==> config.mk <==
export PLATFORM = asap7
export DESIGN_NAME = pc_sequencer_flat
export DESIGN_NICKNAME = d
export VERILOG_FILES = /design/src/rtl/pc_sequencer_pkg.sv /design/src/rtl/pc_sequencer_if.sv /design/src/rtl/pc_sequencer_next_logic.sv /design/src/rtl/pc_sequencer.sv /design/src/flat_wrapper.sv
export SDC_FILE = /design/constraint.sdc
export NUM_CORES = 1
export LEC_CHECK = 0
export BUFFER_PORTS_ARGS = -buffer_cell BUFx2_ASAP7_75t_R
export CORE_MARGIN = 1.2
export CORE_UTILIZATION = 25
export CORNER = TC
export DETAILED_ROUTE_END_ITERATION = 8
export PLACE_DENSITY = 0.5
export SKIP_LAST_GASP = 1
export SLEW_MARGIN = 20
export SYNTH_ARGS = -nofsm -noshare
export SYNTH_HDL_FRONTEND = slang
export SYNTH_SLANG_ARGS = --single-unit
==> constraint.sdc <==
# times in ps, capacitances in fF
create_clock -name fast_clock -period 240 [get_ports fast_clock]
set_clock_uncertainty 10 [all_clocks]
set_input_delay 12 -clock fast_clock [delete_from_list [all_inputs] [get_ports fast_clock]]
set_output_delay 12 -clock fast_clock [all_outputs]
set_load 3 [all_outputs]
==> src/rtl/pc_sequencer_pkg.sv <==
// Shared definitions for the program-counter sequencer.
//   - FSM state encoding (2-bit, legacy-compatible constants)
//   - Default address width and highest valid program address
package pc_sequencer_pkg;

  localparam int unsigned DEF_ADDR_WIDTH = 8;
  localparam int unsigned DEF_LAST_ADDR  = 255;

  localparam logic [1:0] ST_IDLE   = 2'd0;
  localparam logic [1:0] ST_RUN    = 2'd1;
  localparam logic [1:0] ST_STEP   = 2'd2;
  localparam logic [1:0] ST_HALTED = 2'd3;

endpackage

==> src/rtl/pc_sequencer_if.sv <==
// Control/status bundle between a controller and the pc sequencer.
//   master : controller side; drives enable/start/step/stop and the
//            decoded-instruction hints (halt_instr, jump_en, jump_addr),
//            observes pc/fetch/running/halted.
//   slave  : sequencer side; the mirror image.
interface pc_sequencer_if
  import pc_sequencer_pkg::*;
#(
  parameter int unsigned ADDR_WIDTH = DEF_ADDR_WIDTH
);

  logic                  enable;
  logic                  start;
  logic                  step;
  logic                  stop;
  logic                  halt_instr;
  logic                  jump_en;
  logic [ADDR_WIDTH-1:0] jump_addr;
  logic [ADDR_WIDTH-1:0] pc;
  logic                  fetch;
  logic                  running;
  logic                  halted;

  modport master (
    output enable, start, step, stop, halt_instr, jump_en, jump_addr,
    input  pc, fetch, running, halted
  );

  modport slave (
    input  enable, start, step, stop, halt_instr, jump_en, jump_addr,
    output pc, fetch, running, halted
  );

endinterface

==> src/rtl/pc_sequencer_next_logic.sv <==
// Combinational next-pc computation for an advance.
//   pc        : current program counter
//   jump_en   : take jump_addr instead of incrementing
//   jump_addr : jump target; anything above LAST_ADDR is clamped to 0
//   next_pc   : resulting program counter
module pc_next_logic
  import pc_sequencer_pkg::*;
#(
  parameter int unsigned ADDR_WIDTH = DEF_ADDR_WIDTH,
  parameter int unsigned LAST_ADDR  = DEF_LAST_ADDR
) (
  input  logic [ADDR_WIDTH-1:0] pc,
  input  logic                  jump_en,
  input  logic [ADDR_WIDTH-1:0] jump_addr,
  output logic [ADDR_WIDTH-1:0] next_pc
);

  localparam logic [ADDR_WIDTH-1:0] LAST = ADDR_WIDTH'(LAST_ADDR);
  localparam logic [ADDR_WIDTH-1:0] ONE  = ADDR_WIDTH'(1'b1);
  localparam logic [ADDR_WIDTH-1:0] ZERO = {ADDR_WIDTH{1'b0}};

  // Jump with clamp, otherwise increment with wrap at LAST_ADDR.
  // ">=" on the wrap keeps a stray out-of-range pc from counting past LAST.
  always_comb begin
    next_pc = ZERO;
    if (jump_en) begin
      if (jump_addr > LAST) begin
        next_pc = ZERO;
      end else begin
        next_pc = jump_addr;
      end
    end else begin
      if (pc >= LAST) begin
        next_pc = ZERO;
      end else begin
        next_pc = pc + ONE;
      end
    end
  end

endmodule

==> src/rtl/pc_sequencer.sv <==
// Program-counter sequencer: IDLE / RUN / STEP / HALTED control of a pc
// advanced on prescaler enable ticks.
//   fast_clock : sole clock, rising edge
//   rst        : synchronous active-high reset
//   bus        : slave side of pc_sequencer_if (commands in, pc/status out)
// All outputs are registered; fetch pulses for one cycle whenever pc is
// loaded by an advance or by a restart from HALTED.
module pc_sequencer
  import pc_sequencer_pkg::*;
#(
  parameter int unsigned ADDR_WIDTH = DEF_ADDR_WIDTH,
  parameter int unsigned LAST_ADDR  = DEF_LAST_ADDR
) (
  input  logic           fast_clock,
  input  logic           rst,
  pc_sequencer_if.slave  bus
);

  localparam logic [ADDR_WIDTH-1:0] ZERO = {ADDR_WIDTH{1'b0}};

  logic [1:0]            state_r;
  logic [ADDR_WIDTH-1:0] pc_r;
  logic                  fetch_r;
  logic                  running_r;
  logic                  halted_r;

  logic [1:0]            state_nx_s;
  logic [ADDR_WIDTH-1:0] pc_nx_s;
  logic                  fetch_nx_s;
  logic [ADDR_WIDTH-1:0] adv_pc_s;

  pc_next_logic #(
    .ADDR_WIDTH (ADDR_WIDTH),
    .LAST_ADDR  (LAST_ADDR)
  ) u_next (
    .pc        (pc_r),
    .jump_en   (bus.jump_en),
    .jump_addr (bus.jump_addr),
    .next_pc   (adv_pc_s)
  );

  // Next-state, next-pc and fetch decision.
  // In RUN/STEP, stop is checked before enable so it wins a coincident tick,
  // and halt_instr is checked before the advance so a HALT never moves pc.
  always_comb begin
    state_nx_s = state_r;
    pc_nx_s    = pc_r;
    fetch_nx_s = 1'b0;
    case (state_r)
      ST_IDLE: begin
        if (bus.start) begin
          state_nx_s = ST_RUN;
        end else if (bus.step) begin
          state_nx_s = ST_STEP;
        end else begin
          state_nx_s = ST_IDLE;
        end
      end
      ST_RUN, ST_STEP: begin
        if (bus.stop) begin
          state_nx_s = ST_IDLE;
        end else if (bus.enable) begin
          if (bus.halt_instr) begin
            state_nx_s = ST_HALTED;
          end else begin
            pc_nx_s    = adv_pc_s;
            fetch_nx_s = 1'b1;
            state_nx_s = (state_r == ST_RUN) ? ST_RUN : ST_IDLE;
          end
        end else begin
          state_nx_s = state_r;
        end
      end
      ST_HALTED: begin
        if (bus.start) begin
          pc_nx_s    = ZERO;
          fetch_nx_s = 1'b1;
          state_nx_s = ST_RUN;
        end else begin
          state_nx_s = ST_HALTED;
        end
      end
      default: begin
        state_nx_s = ST_IDLE;
      end
    endcase
  end

  // State, pc and status registers; status flags decode the next state so
  // they line up with the state they describe.
  always_ff @(posedge fast_clock) begin
    if (rst) begin
      state_r   <= ST_IDLE;
      pc_r      <= ZERO;
      fetch_r   <= 1'b0;
      running_r <= 1'b0;
      halted_r  <= 1'b0;
    end else begin
      state_r   <= state_nx_s;
      pc_r      <= pc_nx_s;
      fetch_r   <= fetch_nx_s;
      running_r <= (state_nx_s == ST_RUN);
      halted_r  <= (state_nx_s == ST_HALTED);
    end
  end

  assign bus.pc      = pc_r;
  assign bus.fetch   = fetch_r;
  assign bus.running = running_r;
  assign bus.halted  = halted_r;

endmodule

==> src/flat_wrapper.sv <==
// flat-port wrapper written by rule: the top's interface ports become plain ports
module pc_sequencer_flat import pc_sequencer_pkg::*;
#(
  parameter int unsigned ADDR_WIDTH = DEF_ADDR_WIDTH,
  parameter int unsigned LAST_ADDR  = DEF_LAST_ADDR
)
  (fast_clock, rst, bus_enable, bus_start, bus_step, bus_stop, bus_halt_instr, bus_jump_en, bus_jump_addr, bus_pc, bus_fetch, bus_running, bus_halted);
  pc_sequencer_if #(.ADDR_WIDTH(ADDR_WIDTH)) bus_i ();
  input  logic fast_clock;
  input  logic rst;
  input wire logic [$bits(bus_i.enable)-1:0] bus_enable;
  input wire logic [$bits(bus_i.start)-1:0] bus_start;
  input wire logic [$bits(bus_i.step)-1:0] bus_step;
  input wire logic [$bits(bus_i.stop)-1:0] bus_stop;
  input wire logic [$bits(bus_i.halt_instr)-1:0] bus_halt_instr;
  input wire logic [$bits(bus_i.jump_en)-1:0] bus_jump_en;
  input wire logic [$bits(bus_i.jump_addr)-1:0] bus_jump_addr;
  output wire logic [$bits(bus_i.pc)-1:0] bus_pc;
  output wire logic [$bits(bus_i.fetch)-1:0] bus_fetch;
  output wire logic [$bits(bus_i.running)-1:0] bus_running;
  output wire logic [$bits(bus_i.halted)-1:0] bus_halted;
  assign bus_i.enable = bus_enable;
  assign bus_i.start = bus_start;
  assign bus_i.step = bus_step;
  assign bus_i.stop = bus_stop;
  assign bus_i.halt_instr = bus_halt_instr;
  assign bus_i.jump_en = bus_jump_en;
  assign bus_i.jump_addr = bus_jump_addr;
  assign bus_pc = bus_i.pc;
  assign bus_fetch = bus_i.fetch;
  assign bus_running = bus_i.running;
  assign bus_halted = bus_i.halted;
  pc_sequencer #(.ADDR_WIDTH(ADDR_WIDTH), .LAST_ADDR(LAST_ADDR)) u_core (.fast_clock(fast_clock), .rst(rst), .bus(bus_i));
endmodule
==> results.md, run 1 <==
- RSZ-0062 raised after global routing: false
- CTS tree: built
- Count leader, synth: INVx1
- Final count of hold timing violations: 0
- Seq pwr share: 0.458
- Total grt overflow: 0
- DRT Pass-1 Iters: 2
- Ys async rst share: 0
- Fin crit share: 0.964
- Sw Ratio: 0.296
- Synthesized cell area: roughly 14 um2
- Synth cell types: 28
- Chip width: 9.76 um
- Synth Flop Type: DFFHQNx1
- Int Pwr: approximately 0.00011 W
- Max Slew Vio Count: 0
- FMAX: 4320 MHz
- Final WL: roughly 300 um
- Top-area cell type share of the netlist area: 0.280
- Synth top area cells: DFFHQNx1 (28%), INVx1 (5.8%), AO211x2 (5.2%)
- M2 wire length: 130 um
- Status: complete, no violations
- WL/cell: about 1.4 um
- Area grow syn2layout: 37.5%
- CTS Buf Count: 3
- Die ar.: 95.3 um2
- Fill count: approximately 290
- Initial core utilization: 0.265
- CP Class: flop to flop
- Max Root-Sink Buffers: 2
- Commonest cells in the netlist: INVx1 (18), DFFHQNx1 (13), NOR2x1 (8)
- Cell area power density: about 8200 nW/um2
- #FFs+latches synth: 13
- Proportion of layout cells with a drive suffix above 1: 0.471
- # clock sinks: 13
- Syn nets: around 130
- Drt drc: 0
- Final nets: between 150 and 200
- Crit path max fanout: 5
- Clock power frac: 0.241
- Max Cap Viol: 0
- Setup WS post-layout: around 8.5 ps
- Placed wire-length estimate: roughly 250 um
- Hold crit path type: input port to flop
- Rows: 26
- Dpl ws: -8.52 ps
- Worst Max-Slew Pin Slew: a little under 80 ps
- Post-Syn Instances: roughly 110
- Crit path capture type: flop
- Setup_tns: 0 ps
- Clock root cell: BUFx2
- Critical path arrival: 260 ps
- IR drop worst, VDD: between 1 and 1.5 mV
- Max-Slew Margin vs Limit: 0.755
- Initial drt markers: 7
- Syn_area_per_cell: 0.124 um2
- Worst reg2reg setup slack: roughly 8.5 ps
- N_diodes: 0
- Sequential share of the synthesized area: 0.280
- Top Ports: 27
- M3 routed WL: about 140 um
- Fin crit period: around 230 ps
- Vias per inst: approximately 5.5
- Post-route ant nets: 0
- Critical path startpoint category: flop
- Leakage: between 15 and 20 nW
- Critical path required time: between 200 and 300 ps
- Hold Slack: between 5 and 6 ps
- Clock transition at path regs: 24 ps
- Logic pwr share: 0.301
- Total GRT Usage: 0.0394
- M4 WL: 20 um
- Worst skew pair latency: about 40 ps
- Number of global-route vias before repair: 1113
- Synth area leader: DFFHQNx1
- Setup violations, final: 0
- Via count: about 1100
- Synth warn: 1
- Largest net degree at the start of global routing: 14
- Psw: between 0.00004 and 0.00005 W
- Die Y-Extent: 9.76 um
- Routability cong.: 0.544
- First-pass GRT wire length: 494 um
- H-tree depth: 1
- Port Buffers: 26
- Core area: between 50 and 60 um2
## logic make-up (layout without fill, tap and decap cells)
kind of cell / after synthesis / count (layout) / share of synthesized area
compound gates: 30 / 30 / 0.306
buf+inv: 24 / 70 / 0.100
xor+xnor: 2 / 2 / 0.0258
simple gates: 40 / 40 / 0.288
flops: 13 / 13 / 0.280
## state kept, by name, indices dropped and copies added (netlist names)
name and cells:
u_core.bus.halted 1, u_core.bus.fetch 1, u_core.bus.running 1, u_core.bus.pc 8
u_core.state_r 2
## metrics by stage
step / instances / total power, W / cell area (um2) / utilization
floorplan: 109 / 0.000103 / 13.6 / -
global placement: 198 / 0.000117 / 17.9 / 0.350
detailed placement: 198 / 0.000117 / 17.9 / 0.350
CTS: 206 / 0.000154 / 18.5 / 0.362
global route: 207 / 0.000160 / 18.6 / 0.364
finish: 207 / 0.000153 / 18.6 / 0.364
## repair_timing
action / CTS / global route
setup endpoints to repair: 6 / 7
pin swaps: 1 / 3
resized for setup: 2 / 1
hold buffers: 4 / 0
hold endpoints to repair: 7 / 0
cloned: 0 / 0
setup buffers: 0 / 1
## cell usage in the layout (no fill, tap or decap)
master and n:
AND2x2 4, AND3x1 2, AND4x1 1, AO211x2 3
AO21x1 5, AO221x1 1, AO22x1 2, AO32x1 5
AOI211x1 3, AOI21x1 2, BUFx2 34, BUFx3 18
DFFHQNx1 13, INVx1 17, INVx2 1, NAND2x1 5
NAND3x1 2, NOR2x1 7, NOR2x2 1, NOR3x1 2
OA211x2 4, OA221x2 1, OA31x2 1, OAI21x1 3
OR2x2 5, OR3x1 5, OR4x1 4, OR4x2 1
OR5x1 1, XNOR2x1 2
## routing by layer
| layer | global-route usage | part of all wire |
|---|---|---|
| M2 | 0.0874 | 0.43 |
| M3 | 0.0735 | 0.45 |
| M4 | 0.0130 | 0.067 |
| M5 | 0.0178 | 0.040 |
| M6 | 0 | 0 |
| M7 | 0 | 0 |
## final timing paths
kind | to | depth (start not counted) | from
setup / recovery | u_core.bus.pc[4] | 4 | u_core.bus.pc[3]
hold / removal | u_core.bus.pc[6] | 4 | bus_jump_addr[6]
hold reg to reg | u_core.bus.pc[7] | 2 | u_core.bus.pc[7]
setup reg to reg | u_core.bus.pc[4] | 4 | u_core.bus.pc[3]
## layout make-up
type | count | area, um2 | share of cell area
Inverter | 18 | 0.802 | 0.0430
Tap cell | 52 | 1.52 | 0.0813
Multi-Input combinational cell | 72 | 8.49 | 0.455
Clock buffer | 4 | 0.292 | 0.0156
Sequential cell | 13 | 3.79 | 0.203
Timing Repair Buffer | 48 | 3.76 | 0.202
## critical path, cell delays in order (launching register included)
cell	delay, ps
DFFHQNx1	67
OR4x1	53
OR3x1	32
OA211x2	37
AO32x1	31
## power by group through the flow
stage | logic, W | clock network (W) | registers (W)
finish | 0.0000462 | 0.0000370 | 0.0000702
global route | 0.0000488 | 0.0000403 | 0.0000704
CTS | 0.0000457 | 0.0000377 | 0.0000703
detailed placement | 0.0000442 | 0 | 0.0000730
global placement | 0.0000440 | 0 | 0.0000729
floorplan | 0.0000302 | 0 | 0.0000727
Note: power is estimated with default switching activity, not from simulation.
==> run 2: changes to the inputs <==
--- a/config.mk
+++ b/config.mk
@@ -10,7 +10,7 @@
 export CORE_UTILIZATION = 25
 export CORNER = TC
 export DETAILED_ROUTE_END_ITERATION = 8
-export PLACE_DENSITY = 0.5
+export PLACE_DENSITY = 0.48
 export SKIP_LAST_GASP = 1
 export SLEW_MARGIN = 20
 export SYNTH_ARGS = -nofsm -noshare
==> constraint.sdc (replaced) <==
# times in ps, capacitances in fF
create_clock -name fast_clock -period 250 [get_ports fast_clock]
set_clock_uncertainty 10 [all_clocks]
set_input_delay 12.5 -clock fast_clock [delete_from_list [all_inputs] [get_ports fast_clock]]
set_output_delay 12.5 -clock fast_clock [all_outputs]
set_load 3 [all_outputs]
==> results.md, run 2 (synthesized netlist as in run 1, its figures left out) <==
- Fin crit period: about 240 ps
- H-tree depth: 1
- Number of global-route vias before repair: about 1200
- Leakage: between 15 and 20 nW
- Total GRT Usage: 0.0398
- CP Class: flop to flop
- Clock root cell: BUFx2
- Critical path startpoint category: flop
- Max-Slew Margin vs Limit: 0.748
- Final WL: between 200 and 300 um
- WL/cell: between 1 and 1.5 um
- Rows: 26
- Port Buffers: 26
- Worst Max-Slew Pin Slew: between 80 and 90 ps
- Proportion of layout cells with a drive suffix above 1: 0.440
- M4 WL: between 20 and 30 um
- Core area: roughly 51 um2
- Crit path capture type: flop
- Drt drc: 0
- Routability cong.: 0.530
- # clock sinks: 13
- Hold Slack: approximately 6.8 ps
- Most frequent cells in the layout: BUFx2 (34), INVx1 (18), BUFx3 (13), DFFHQNx1 (13), NOR2x1 (8)
- Initial core utilization: 0.265
- Max Slew Vio Count: 0
- Chip width: just under 10 um
- M3 routed WL: ~130 um
- Critical path required time: 277 ps
- Overall Power: between 0.0001 and 0.00015 W
- First-pass GRT wire length: 504 um
- CTS tree: built
- Hold crit path type: input port to flop
- Final nets: 167
- Crit path max fanout: 5
- CTS Buf Count: 3
- Initial drt markers: 16
- Via count: ~1100
- Commonest non-fill, non-tap cell in the layout: BUFx2
- Design area: around 18 um2
- Placed wire-length estimate: between 200 and 250 um
- Max Cap Viol: 0
- Largest net degree at the start of global routing: 14
- Cell area power density: approximately 8000 nW/um2
- Clock transition at path regs: 23 ps
- Critical path arrival: approximately 270 ps
- Placed instance area: ~18 um2
- N_diodes: 0
- M2 wire length: between 100 and 150 um
- Total grt overflow: 0
- Setup violations, final: 0
- Worst skew pair latency: ~41 ps
- Max reg flops: 8
- FMAX: 4190 MHz
- Vias per inst: 5.48
- Die Y-Extent: 9.76 um
- Setup_tns: 0 ps
- DRT Pass-1 Iters: 2
- Final count of hold timing violations: 0
- Die ar.: around 95 um2
- RSZ-0062 raised after global routing: false
- Status: complete, no violations
- IR drop worst, VDD: ~1.2 mV
- Max Root-Sink Buffers: 2
- Top Ports: 27
- Fin crit share: 0.956
- Area grow syn2layout: 33.8%
- Post-route ant nets: 0
## run 2: worst max-delay path: stages, from the launching register on
cell      delay [ps]
DFFHQNx1          72
INVx1             24
BUFx3             26
AO221x1           29
OA211x2           36
OA221x2           37
## run 2: per-stage QoR
| step | utilization | setup WS, ps | std cells |
|---|---|---|---|
| final | 0.354 | 11.1 | 202 |
| after global routing | 0.354 | 2.77 | 202 |
| after CTS | 0.354 | 2.79 | 202 |
| after detailed placement | 0.343 | 2.89 | 194 |
| after global placement | 0.343 | 7.66 | 194 |
| after floorplan | - | 4.83 | 109 |
## run 2: power breakdown
group | internal, W | leakage [nW] | switching (W)
clock | 0.0000162 | 0.273 | 0.0000191
combinational | 0.0000199 | 12.2 | 0.0000211
sequential | 0.0000656 | 2.87 | 0.00000237
total | 0.000102 | 15.4 | 0.0000426
## run 2: cell type report
cell class | instances | area, um2
fill | 272 | 33.0
multi-input combinational | 72 | 8.43
sequential | 13 | 3.79
timing repair buffer | 43 | 3.32
tap | 52 | 1.52
inverter | 18 | 0.787
clock buffer | 4 | 0.292
## run 2: repair_timing
action	4_1_cts	5_1_grt
gates resized for setup	0	1
setup buffers	0	0
hold buffers	4	0
hold endpoints to repair	7	0
setup endpoints to repair	0	4
## run 2: path summary, 6_finish.rpt
path	startpoint	to	slack [ps]	cells past startpoint
max	u_core.state_r[1]	u_core.bus.pc[1]	11	5
min	bus_jump_addr[6]	u_core.bus.pc[6]	7	4
max reg2reg	u_core.state_r[1]	u_core.bus.pc[1]	11	5
min reg2reg	u_core.bus.pc[7]	u_core.bus.pc[7]	78	2
## run 2: metal layers
metal  global-route usage  share of wire  up-vias
M1                      -              -      463
M2                 0.0853           0.41      580
M3                 0.0732           0.45       50
M4                 0.0172          0.089       13
M5                 0.0191          0.045        0
M6                      0              0        0
M7                      0              0        -
